**config.mk**
```make
export PLATFORM = ihp-sg13g2
export DESIGN_NAME = decimal_digit_ndig
export DESIGN_NICKNAME = d
export VERILOG_FILES = /design/src/rtl/decimal_digit_ndig.sv
export SDC_FILE = /design/constraint.sdc
export NUM_CORES = 1
export LEC_CHECK = 0
export ABC_CLOCK_PERIOD_IN_PS = 1100
export BUFFER_PORTS_ARGS = -buffer_cell sg13g2_buf_2
export CAP_MARGIN = 20
export CORE_MARGIN = 20
export CORE_UTILIZATION = 28
export DETAILED_ROUTE_END_ITERATION = 16
export MAX_ROUTING_LAYER = Metal4
export SETUP_SLACK_MARGIN = 0.1
export SYNTH_ARGS = -nofsm -noshare
export SYNTH_HDL_FRONTEND = slang
export SYNTH_SLANG_ARGS = --single-unit
```
**constraint.sdc**
```tcl
create_clock -name clock -period 1.1 [get_ports clock]
set_input_delay 0.165 -clock clock [delete_from_list [all_inputs] [get_ports clock]]
set_output_delay 0.165 -clock clock [all_outputs]
set_load 0.01 [all_outputs]
```
**src/rtl/decimal_digit_ndig.sv**
```systemverilog
// Registered binary-to-decimal digit extractor with an active-low 7-segment decoder.
//
// Picks the decimal digit at weight 10**POSITION out of an unsigned binary number.
// It registers the segment pattern for that digit and registers the number with that
// digit's contribution removed. Instances chain from the most significant digit down:
// reduced_number of the POSITION=k stage feeds number of the POSITION=k-1 stage.
// Each stage adds one cycle of latency.
//
// Parameters:
//   WIDTH    - bit width of number / reduced_number (4..16)
//   POSITION - decimal digit index, 0 = units (0..4); 10**POSITION must fit in WIDTH bits
//
// Ports:
//   clock          - system clock, rising edge
//   n_reset        - asynchronous active-low reset; outputs blank / zero while low
//   number         - unsigned binary value to decode
//   data[6:0]      - active-low segments, data[0]=a ... data[6]=g
//   reduced_number - number - digit * 10**POSITION, registered
//
// Build option:
//   DECIMAL_DIGIT_LEADING_BLANK_EN - when defined, a non-units stage blanks its display
//   whenever this digit and every higher digit are zero (number < 10**POSITION).

module decimal_digit_ndig #(
    parameter int unsigned WIDTH    = 6,
    parameter int unsigned POSITION = 1
) (
    input  logic             clock,
    input  logic             n_reset,
    input  logic [WIDTH-1:0] number,
    output logic [6:0]       data,
    output logic [WIDTH-1:0] reduced_number
);

    // Digit weight. It is an elaboration-time constant, so the divide below reduces to
    // constant logic.
    localparam int unsigned W = 10 ** POSITION;

    localparam logic [6:0] SEG_BLANK = 7'b1111111;

`ifdef DECIMAL_DIGIT_LEADING_BLANK_EN
    localparam bit LEADING_BLANK = 1'b1;
`else
    localparam bit LEADING_BLANK = 1'b0;
`endif

    // Parameter legality.
    if (WIDTH < 4 || WIDTH > 16) begin : g_bad_width
        $error("decimal_digit_ndig: WIDTH must be in 4..16");
    end
    if (POSITION > 4) begin : g_bad_position
        $error("decimal_digit_ndig: POSITION must be in 0..4");
    end
    if (W > (2 ** WIDTH) - 1) begin : g_bad_weight
        $error("decimal_digit_ndig: 10**POSITION does not fit in WIDTH bits");
    end

    // The legality checks guarantee that both constants fit in WIDTH bits.
    localparam logic [WIDTH-1:0] WEIGHT = WIDTH'(W);
    localparam logic [WIDTH-1:0] TEN    = WIDTH'(10);

    logic [WIDTH-1:0] quotient;
    logic [WIDTH-1:0] digit;
    logic [WIDTH-1:0] reduced_d;
    logic [6:0]       data_d;
    logic             blank;

    logic [6:0]       data_q;
    logic [WIDTH-1:0] reduced_q;

    // Arithmetic. digit*WEIGHT <= number, so the WIDTH-bit product and difference never
    // wrap. Higher digits stay inside reduced_number on purpose.
    always_comb begin
        quotient  = number / WEIGHT;
        digit     = quotient % TEN;
        reduced_d = number - (digit * WEIGHT);
    end

    // Segment decode, active low (g f e d c b a).
    always_comb begin
        data_d = SEG_BLANK;
        case (digit)
            WIDTH'(0): data_d = 7'b1000000;
            WIDTH'(1): data_d = 7'b1111001;
            WIDTH'(2): data_d = 7'b0100100;
            WIDTH'(3): data_d = 7'b0110000;
            WIDTH'(4): data_d = 7'b0011001;
            WIDTH'(5): data_d = 7'b0010010;
            WIDTH'(6): data_d = 7'b0000010;
            WIDTH'(7): data_d = 7'b1111000;
            WIDTH'(8): data_d = 7'b0000000;
            WIDTH'(9): data_d = 7'b0010000;
            default:   data_d = SEG_BLANK;
        endcase
    end

    // number < weight means this digit and all higher ones are zero. The units stage
    // never blanks.
    always_comb begin
        blank = 1'b0;
        if (LEADING_BLANK && (POSITION > 0) && (number < WEIGHT)) begin
            blank = 1'b1;
        end
    end

    // Single register stage. The registers reload every cycle, so an X on number only
    // affects the cycle that captured it.
    always_ff @(posedge clock or negedge n_reset) begin
        if (!n_reset) begin
            data_q    <= SEG_BLANK;
            reduced_q <= '0;
        end else begin
            data_q    <= blank ? SEG_BLANK : data_d;
            reduced_q <= reduced_d;
        end
    end

    assign data           = data_q;
    assign reduced_number = reduced_q;

endmodule

```
=== After elaboration in Yosys (flattened, before gate mapping) ===
Memory sizes are Yosys's and may differ from the RTL's.
Index checks and enable logic that the tools add are counted.

* Add/sub/neg operators: 1
* Multipliers: 1
* Divide/modulo/power cells: 2
* Multiplexer cells: 1
* Reductions and logical operators: 1

{| class="wikitable"
|+ Operator list
! cell !! number
|-
| 2-to-1 mux 7 bit || 1
|-
| divider 6 x 4 -> 6 bit, second input constant || 1
|-
| modulo 6 x 4 -> 6 bit, second input constant || 1
|-
| multiplier 6 x 3 -> 5 bit, second input constant || 1
|-
| subtractor 6 bit || 1
|-
| zero test 2 bit || 1
|}

* Bits in registers: 13
* Memory bits (read-only): 112
* Bits of input ports: 8
* Word-level logic and storage cells: 9
* Memories: 1

{| class="wikitable"
|+ Memory list
! name !! depth !! bits a word !! read ports !! clocked after Yosys merged registers in !! wr ports !! RTL line !! text
|-
| (name not given) || 16 || 7 || 1 || 0 || 0 || 82 || <nowiki>case (digit)</nowiki>
|}

=== Depth between registers and ports, before layout ===
Gate-level depths: netlist (run 1).

* Depth after elaboration: 4
* Depth in mapped cells: 5

=== Worst setup path after synthesis (run 1) ===
OpenSTA, ideal clock, no wires.

* Kind: input -> register
* Start point: in number[3]
* End point: reg reduced_q[2] (netlist: reduced_number[2])
* Library setup time: 0.128 ns
* Data arrival time: 0.606 ns
* Setup slack: 0.366 ns
* Stages on the path: 5
* Path buffers: 1
* Cell sequence: buf_8 -> nand3b_1 -> or2_1 -> and2_1 -> a22oi_1

* Longest elaborated chain between the ends: 4

{| class="wikitable"
|+ Ends and longest elaborated chain
! item !! RTL line !! text
|-
| start: declaration || 30 || <nowiki>input logic [WIDTH-1:0] number,</nowiki>
|-
| divider 6 x 4 -> 6 bit || 74 || <nowiki>quotient = number / WEIGHT;</nowiki>
|-
| modulo 6 x 4 -> 6 bit || 75 || <nowiki>digit = quotient % TEN;</nowiki>
|-
| multiplier 6 x 3 -> 5 bit || 76 || <nowiki>reduced_d = number - (digit * WEIGHT);</nowiki>
|-
| subtractor 6 bit || 76 ||
|-
| named net reduced_d[2] || 64 || <nowiki>logic [WIDTH-1:0] reduced_d;</nowiki>
|-
| end signal: assignment || 114 || <nowiki>reduced_q <= reduced_d;</nowiki>
|-
| end: declaration || 69 || <nowiki>logic [WIDTH-1:0] reduced_q;</nowiki>
|}

The timed path passes the listed nets, and every way through them passes these cells.

=== Worst setup path after layout (run 1) ===
* Start point: in number[1]
* End point: reg reduced_q[1] (netlist: reduced_number[1])

* Longest elaborated chain between the ends: 4

{| class="wikitable"
|+ Ends and longest elaborated chain
! item !! RTL line
|-
| divider 6 x 4 -> 6 bit || 74
|-
| modulo 6 x 4 -> 6 bit || 75
|-
| multiplier 6 x 3 -> 5 bit || 76
|-
| subtractor 6 bit (*) || 76
|-
| named net reduced_d[1] || 64
|}

The timed path passes the listed nets; every way through them passes the cells marked *.

==> results.json, run 1 <==
{
  "status": "finished clean",
  "routabilityCongestion": 0.588,
  "hold_depth": 1,
  "required_ns": 1.12,
  "cts.repair.resized": 0,
  "core_area_mm2": 0.00357,
  "post_dp_cell_area_mm2": 0.00123,
  "wl_metal4_um": 0,
  "finish.cell_count_without_fillers": 98,
  "post_cts.repair.setup_buffers": 0,
  "fin_worst_hold_slack_ns": 0.0922,
  "finalInstanceArea_mm2": 0.00126,
  "dr_total_vias": 532,
  "worst-path-max-fanout": 6,
  "finalHoldViolations": 0,
  "ys_seq_area_frac": 0.439,
  "grt_antenna_before_repair": 0,
  "crit_type": "primary input to flip-flop",
  "detailedRoute.firstIterationViolations": 42,
  "n_tap_cell": 0,
  "yosysTopAreaCellShare": 0.439,
  "netsw_uw": 138,
  "numPortBuffers": 18,
  "synth.largest_area_cell": "sg13g2_dfrbpq_1",
  "post-layout-total-power_uw": 749,
  "route.detailed.vias_per_inst": 5.43,
  "synth.lib_cells_used.distinct": 23,
  "die_area_mm2": 0.0106,
  "share_comb_of_total_power": 0.158,
  "antenna_cells": 0,
  "synth_area_mm2": 0.00112,
  "drc": 0,
  "grt-ovfl-total": 0,
  "clk_path_buf_depth": 2,
  "timing.final.ws_setup_ns": 0.361,
  "most_common_cell_after_layout_fill_and_taps_aside": "sg13g2_buf_2",
  "layout_worst_path_cycle_share": 0.672,
  "clock_tree.root_cell": "sg13g2_buf_2",
  "cts_tree": "built",
  "seqPwrFrac": 0.680,
  "timing.critical_path.from_type": "primary input",
  "timing.setup.tns_ns": 0,
  "max_cap_viol_count": 0,
  "setup-violations-final": 0,
  "preCtsSetupSlack_ns": 0.220,
  "layout-area-overhead-vs-synth_pct": 12.7,
  "internal_power_uw": 611,
  "power.switching_fraction": 0.184,
  "synth_warnings": 1,
  "layout.cells.most_common_list": "sg13g2_buf_2, sg13g2_inv_1, sg13g2_dfrbpq_1",
  "highest_ir_drop_seen_on_vdd_v": 0.00165,
  "utilization": 0.353,
  "post-route-min-period_ns": 0.739,
  "grt_util_all_layers": 0.0400,
  "post_synth_inst_count": 77,
  "ioPinCount": 21,
  "hold_start": "number[0]",
  "endpoint_kind": "flip-flop",
  "cts_htree_levels": 1,
  "tritoncts.num_buffers": 3,
  "worst_min_path_class": "primary input to flip-flop",
  "metal3_wl_post_dr_um": 979,
  "slew-limit-headroom": 0.917,
  "design.final.nets": 108,
  "clock_power_share": 0.163,
  "postRouteWirelength_mm": 2.06,
  "maxUsedRoutingLayer": "Metal3",
  "ant_nets": 0,
  "cts.hold.buffers_added": 0,
  "cp.arrival_ns": 0.76,
  "least_margin_pin_slew_ns": 0.208,
  "power_density_normalized_to_cell_area_mw_per_mm2": 596,
  "origin_of_the_worst_setup_path": "number[1]",
  "dr.pass1.iters": 4,
  "netlist_top_cells_area": "sg13g2_dfrbpq_1, sg13g2_a21oi_1, sg13g2_inv_1",
  "pins_over_their_fanout_limit": 0,
  "die_h_um": 103,
  "routedWlPerCell_um": 21.0,
  "setup_repair_after_global_routing_missed_its_margin": "false",
  "routedLengthmetal2_mm": 1.08,
  "placed_cells": 95,
  "yosys_register_bits": 10,
  "fmax_mhz": 1350,
  "initial_core_util": 0.313,
  "final-max-slew-violation-count": 0,
  "detailedPlacementHpwl_mm": 1.70,
  "ratio_of_cells_with_drive_above_1_in_the_final_layout": 0.214,
  "clkTransAtPathRegs_ns": 0.05,
  "worstHoldEndpoint": "reduced_number[0]",
  "total_leakage_power_nw": 150,
  "postSynthAreaPerCell_um2": 14.5,
  "grt_first_pass_wirelength_mm": 3.38,
  "largest_net_degree_at_the_start_of_global_routing": 9,
  "floorplan.rows": 15,
  "first_global_vias": 580,
  "dieWidth_um": 103,
  "clock-sinks": 10
}
==> final cells by class <==
class                      count  area, µm²
clock buffer                   3       27.2
fill                         235       2310
sequential                    10        490
timing repair buffer          25        214
tie                            2       14.5
inverter                      10       54.4
multi-input combinational     48        457
==> critical path: stages <==
cell and delay, ns:
sg13g2_buf_2 0.08, sg13g2_buf_1 0.12, sg13g2_nor2b_1 0.15, sg13g2_and2_1 0.13, sg13g2_a22oi_1 0.06, sg13g2_o21ai_1 0.06
==> cells in the mapped netlist (all sizes together) <==
cell	n
dfrbpq	10
inv	10
buf	8
a21oi	7
nor2	7
o21ai	6
a22oi	4
and2	3
nand2	3
nand3	3
nor2b	3
nand3b	2
nor3	2
or2	2
xnor2	2
a21o	1
mux2	1
nand2b	1
nand4	1
tielo	1
==> power by group through the flow <==
stage | clock network (mW) | logic, mW | registers (mW)
floorplan | 0 | 0.0744 | 0.519
global placement | 0 | 0.118 | 0.515
detailed placement | 0 | 0.119 | 0.516
CTS | 0.128 | 0.120 | 0.509
global route | 0.139 | 0.133 | 0.510
finish | 0.122 | 0.118 | 0.509
==> how the worst max path moves through the flow <==
stage	depth (start not counted)	to	slack [ns]
4_1_cts	6	reduced_number[1]	0.39
5_1_grt	6	reduced_number[1]	0.32
2_1_floorplan	5	reduced_number[2]	0.37
3_3_place_gp	6	reduced_number[1]	0.22
3_5_place_dp	6	reduced_number[1]	0.22
6_report	6	reduced_number[1]	0.36
==> metal layers <==
layer / up-vias / global-route usage
Metal2: 237 / 0.0750
Metal3: 0 / 0.0437
Metal4: 0 / 0
Metal5: - / -
Metal1: 295 / -
==> cells by family (layout without fill, tap and decap cells) <==
logic type	count (synthesis)	in the layout	synth area share
compound gates	18	18	0.156
mux	1	1	0.0163
other cells	1	2	0.00650
flops	10	10	0.439
simple gates	27	27	0.211
buf+inv	18	38	0.145
xor+xnor	2	2	0.0260
==> sequential cells by signal, indices dropped and copies added, names as in the netlist <==
register        count
data                6
reduced_number      4
Power figures use the tool's default switching activity.
==> run 2: changes to the inputs <==
ABC_CLOCK_PERIOD_IN_PS = 800   (was 1100)
clock period = 0.8 ns   (was 1.1 ns; I/O delays follow)
==> run 2 against run 1 <==
Routed wire length increased by 6.6%; final area rose by 2.6%; hold slack lost 0.043 ns; clock power increased by 39%; first-iteration DRC count increased by 7.1%; largest power group unchanged.
==> results.json, run 2 (synthesis gave the netlist of run 1 again) <==
{
  "total_leakage_power_nw": 146,
  "ioPinCount": 21,
  "layout-area-overhead-vs-synth_pct": 15.6,
  "postRouteWirelength_mm": 2.19,
  "finalHoldViolations": 0,
  "power.switching_fraction": 0.188,
  "cpMaxStageDelayCell": "sg13g2_nor2b_1",
  "finish.cell_count_without_fillers": 102,
  "routedWlPerCell_um": 21.5,
  "ratio_of_cells_with_drive_above_1_in_the_final_layout": 0.225,
  "final-max-slew-violation-count": 0,
  "pins_over_their_fanout_limit": 0,
  "post_dp_cell_area_mm2": 0.00126,
  "worst-path-max-fanout": 7,
  "dr_total_vias": 561,
  "post_cts.repair.setup_buffers": 0,
  "finalInstanceArea_mm2": 0.00129,
  "post-route-min-period_ns": 0.641,
  "seqCellArea_um2": 490,
  "origin_of_the_worst_setup_path": "number[1]",
  "worst_min_path_class": "primary input to flip-flop",
  "clk_path_buf_depth": 2,
  "routabilityCongestion": 0.589,
  "fin_worst_hold_slack_ns": 0.0490,
  "cts.hold.buffers_added": 0,
  "n_tap_cell": 0,
  "gr-usage-metal4": 0,
  "most_common_cell_after_layout_fill_and_taps_aside": "sg13g2_buf_2",
  "seqPwrFrac": 0.674,
  "least_margin_pin_slew_ns": 0.157,
  "ordered_cell_list_for_the_critical_path": "buf_2, nor2b_1, mux2_1, a21oi_1, a22oi_1",
  "largest_reg_flops": 6,
  "highest_ir_drop_seen_on_vdd_v": 0.00274,
  "nFillCells": 245,
  "endpoint_kind": "flip-flop",
  "core_area_mm2": 0.00357,
  "post-layout-total-power_mw": 1.04,
  "grt_antenna_before_repair": 0,
  "power_density_normalized_to_cell_area_mw_per_mm2": 806,
  "ant_nets": 0,
  "grt_first_pass_wirelength_mm": 3.61,
  "die_h_um": 103,
  "placed_cells": 99,
  "cts.repair.resized": 0,
  "cp.arrival_ns": 0.67,
  "max_cap_viol_count": 0,
  "numPortBuffers": 18,
  "required_ns": 0.83,
  "floorplan.rows": 15,
  "initial_core_util": 0.313,
  "grt_util_all_layers": 0.0427,
  "status": "finished clean",
  "fmax_mhz": 1560,
  "antenna_cells": 0,
  "first_global_vias": 550,
  "gr-usage-metal3": 0.0434,
  "multi_input_gate_area_in_the_final_layout_um2": 457,
  "largest_net_degree_at_the_start_of_global_routing": 9,
  "design.final.nets": 112,
  "detailedPlacementHpwl_mm": 1.86,
  "setup_repair_after_global_routing_missed_its_margin": "false",
  "most_heavily_used_metal_layer_in_global_routing": "Metal2",
  "clock_power_share": 0.163,
  "detailedRoute.firstIterationViolations": 45,
  "die_area_mm2": 0.0106,
  "clock-sinks": 10,
  "tritoncts.num_buffers": 3,
  "setup-violations-final": 0,
  "crit_type": "primary input to flip-flop",
  "cp-endpoint": "reduced_number[3]",
  "dr.pass1.iters": 4,
  "layout_worst_path_cycle_share": 0.802,
  "clock_tree.root_cell": "sg13g2_buf_2",
  "cts_tree": "built",
  "cts_htree_levels": 1,
  "cpPeakStageDelay_ns": 0.17,
  "dieWidth_um": 103,
  "internal_power_uw": 844,
  "grt-ovfl-total": 0,
  "slew-limit-headroom": 0.937,
  "clkTransAtPathRegs_ns": 0.05,
  "drc": 0,
  "netsw_uw": 196,
  "share_comb_of_total_power": 0.163,
  "timing.critical_path.from_type": "primary input",
  "route.detailed.vias_per_inst": 5.50,
  "metal2_usage": 0.0845,
  "layout.cells.most_common_list": "sg13g2_buf_2, sg13g2_inv_1, sg13g2_dfrbpq_1"
}
## run 2: final cells by class
type                       count  share of cell area
clock buffer                   3              0.0211
inverter                      10              0.0422
tie                            2              0.0113
multi-input combinational     48               0.354
sequential                    10               0.380
timing repair buffer          29               0.191
## run 2: power groups by stage
stage	clock network [mW]	registers, mW	logic (mW)
2_1_floorplan	0	0.713	0.102
3_3_place_gp	0	0.710	0.165
3_5_place_dp	0	0.710	0.171
4_1_cts	0.178	0.700	0.172
5_1_grt	0.203	0.701	0.191
6_report	0.170	0.700	0.169
## run 2: routing by layer
layer   up-vias  wire length (µm)
Metal5        -                 0
Metal4        0                33
Metal3       11               989
Metal2      247              1170
Metal1      303                 -
## run 2: worst max-delay path: cells and delay by family
family | cells | cell delay, ns
AOI/OAI and AO/OA | 2 | 0.16
buffers and inverters | 1 | 0.09
muxes | 1 | 0.13
and+or+nand+nor | 1 | 0.17
## run 2: stage by stage
stage	setup WS [ns]	util	setup TNS, ns
after global placement	-0.00471	0.354	-0.00471
after CTS	0.167	0.362	0
after detailed placement	0.00255	0.354	0
after floorplan	0.111	-	0
after global routing	0.111	0.362	0
final	0.159	0.362	0
## run 2: worst min-delay path by stage
stage                         start                end  slack (ns)  cells after the start
after floorplan           number[0]  reduced_number[0]        0.15                      0
after global placement    number[0]  reduced_number[0]        0.21                      1
after detailed placement  number[0]  reduced_number[0]        0.21                      1
after CTS                 number[0]  reduced_number[0]        0.04                      1
after global routing      number[0]  reduced_number[0]        0.03                      1
final                     number[0]  reduced_number[0]        0.05                      1
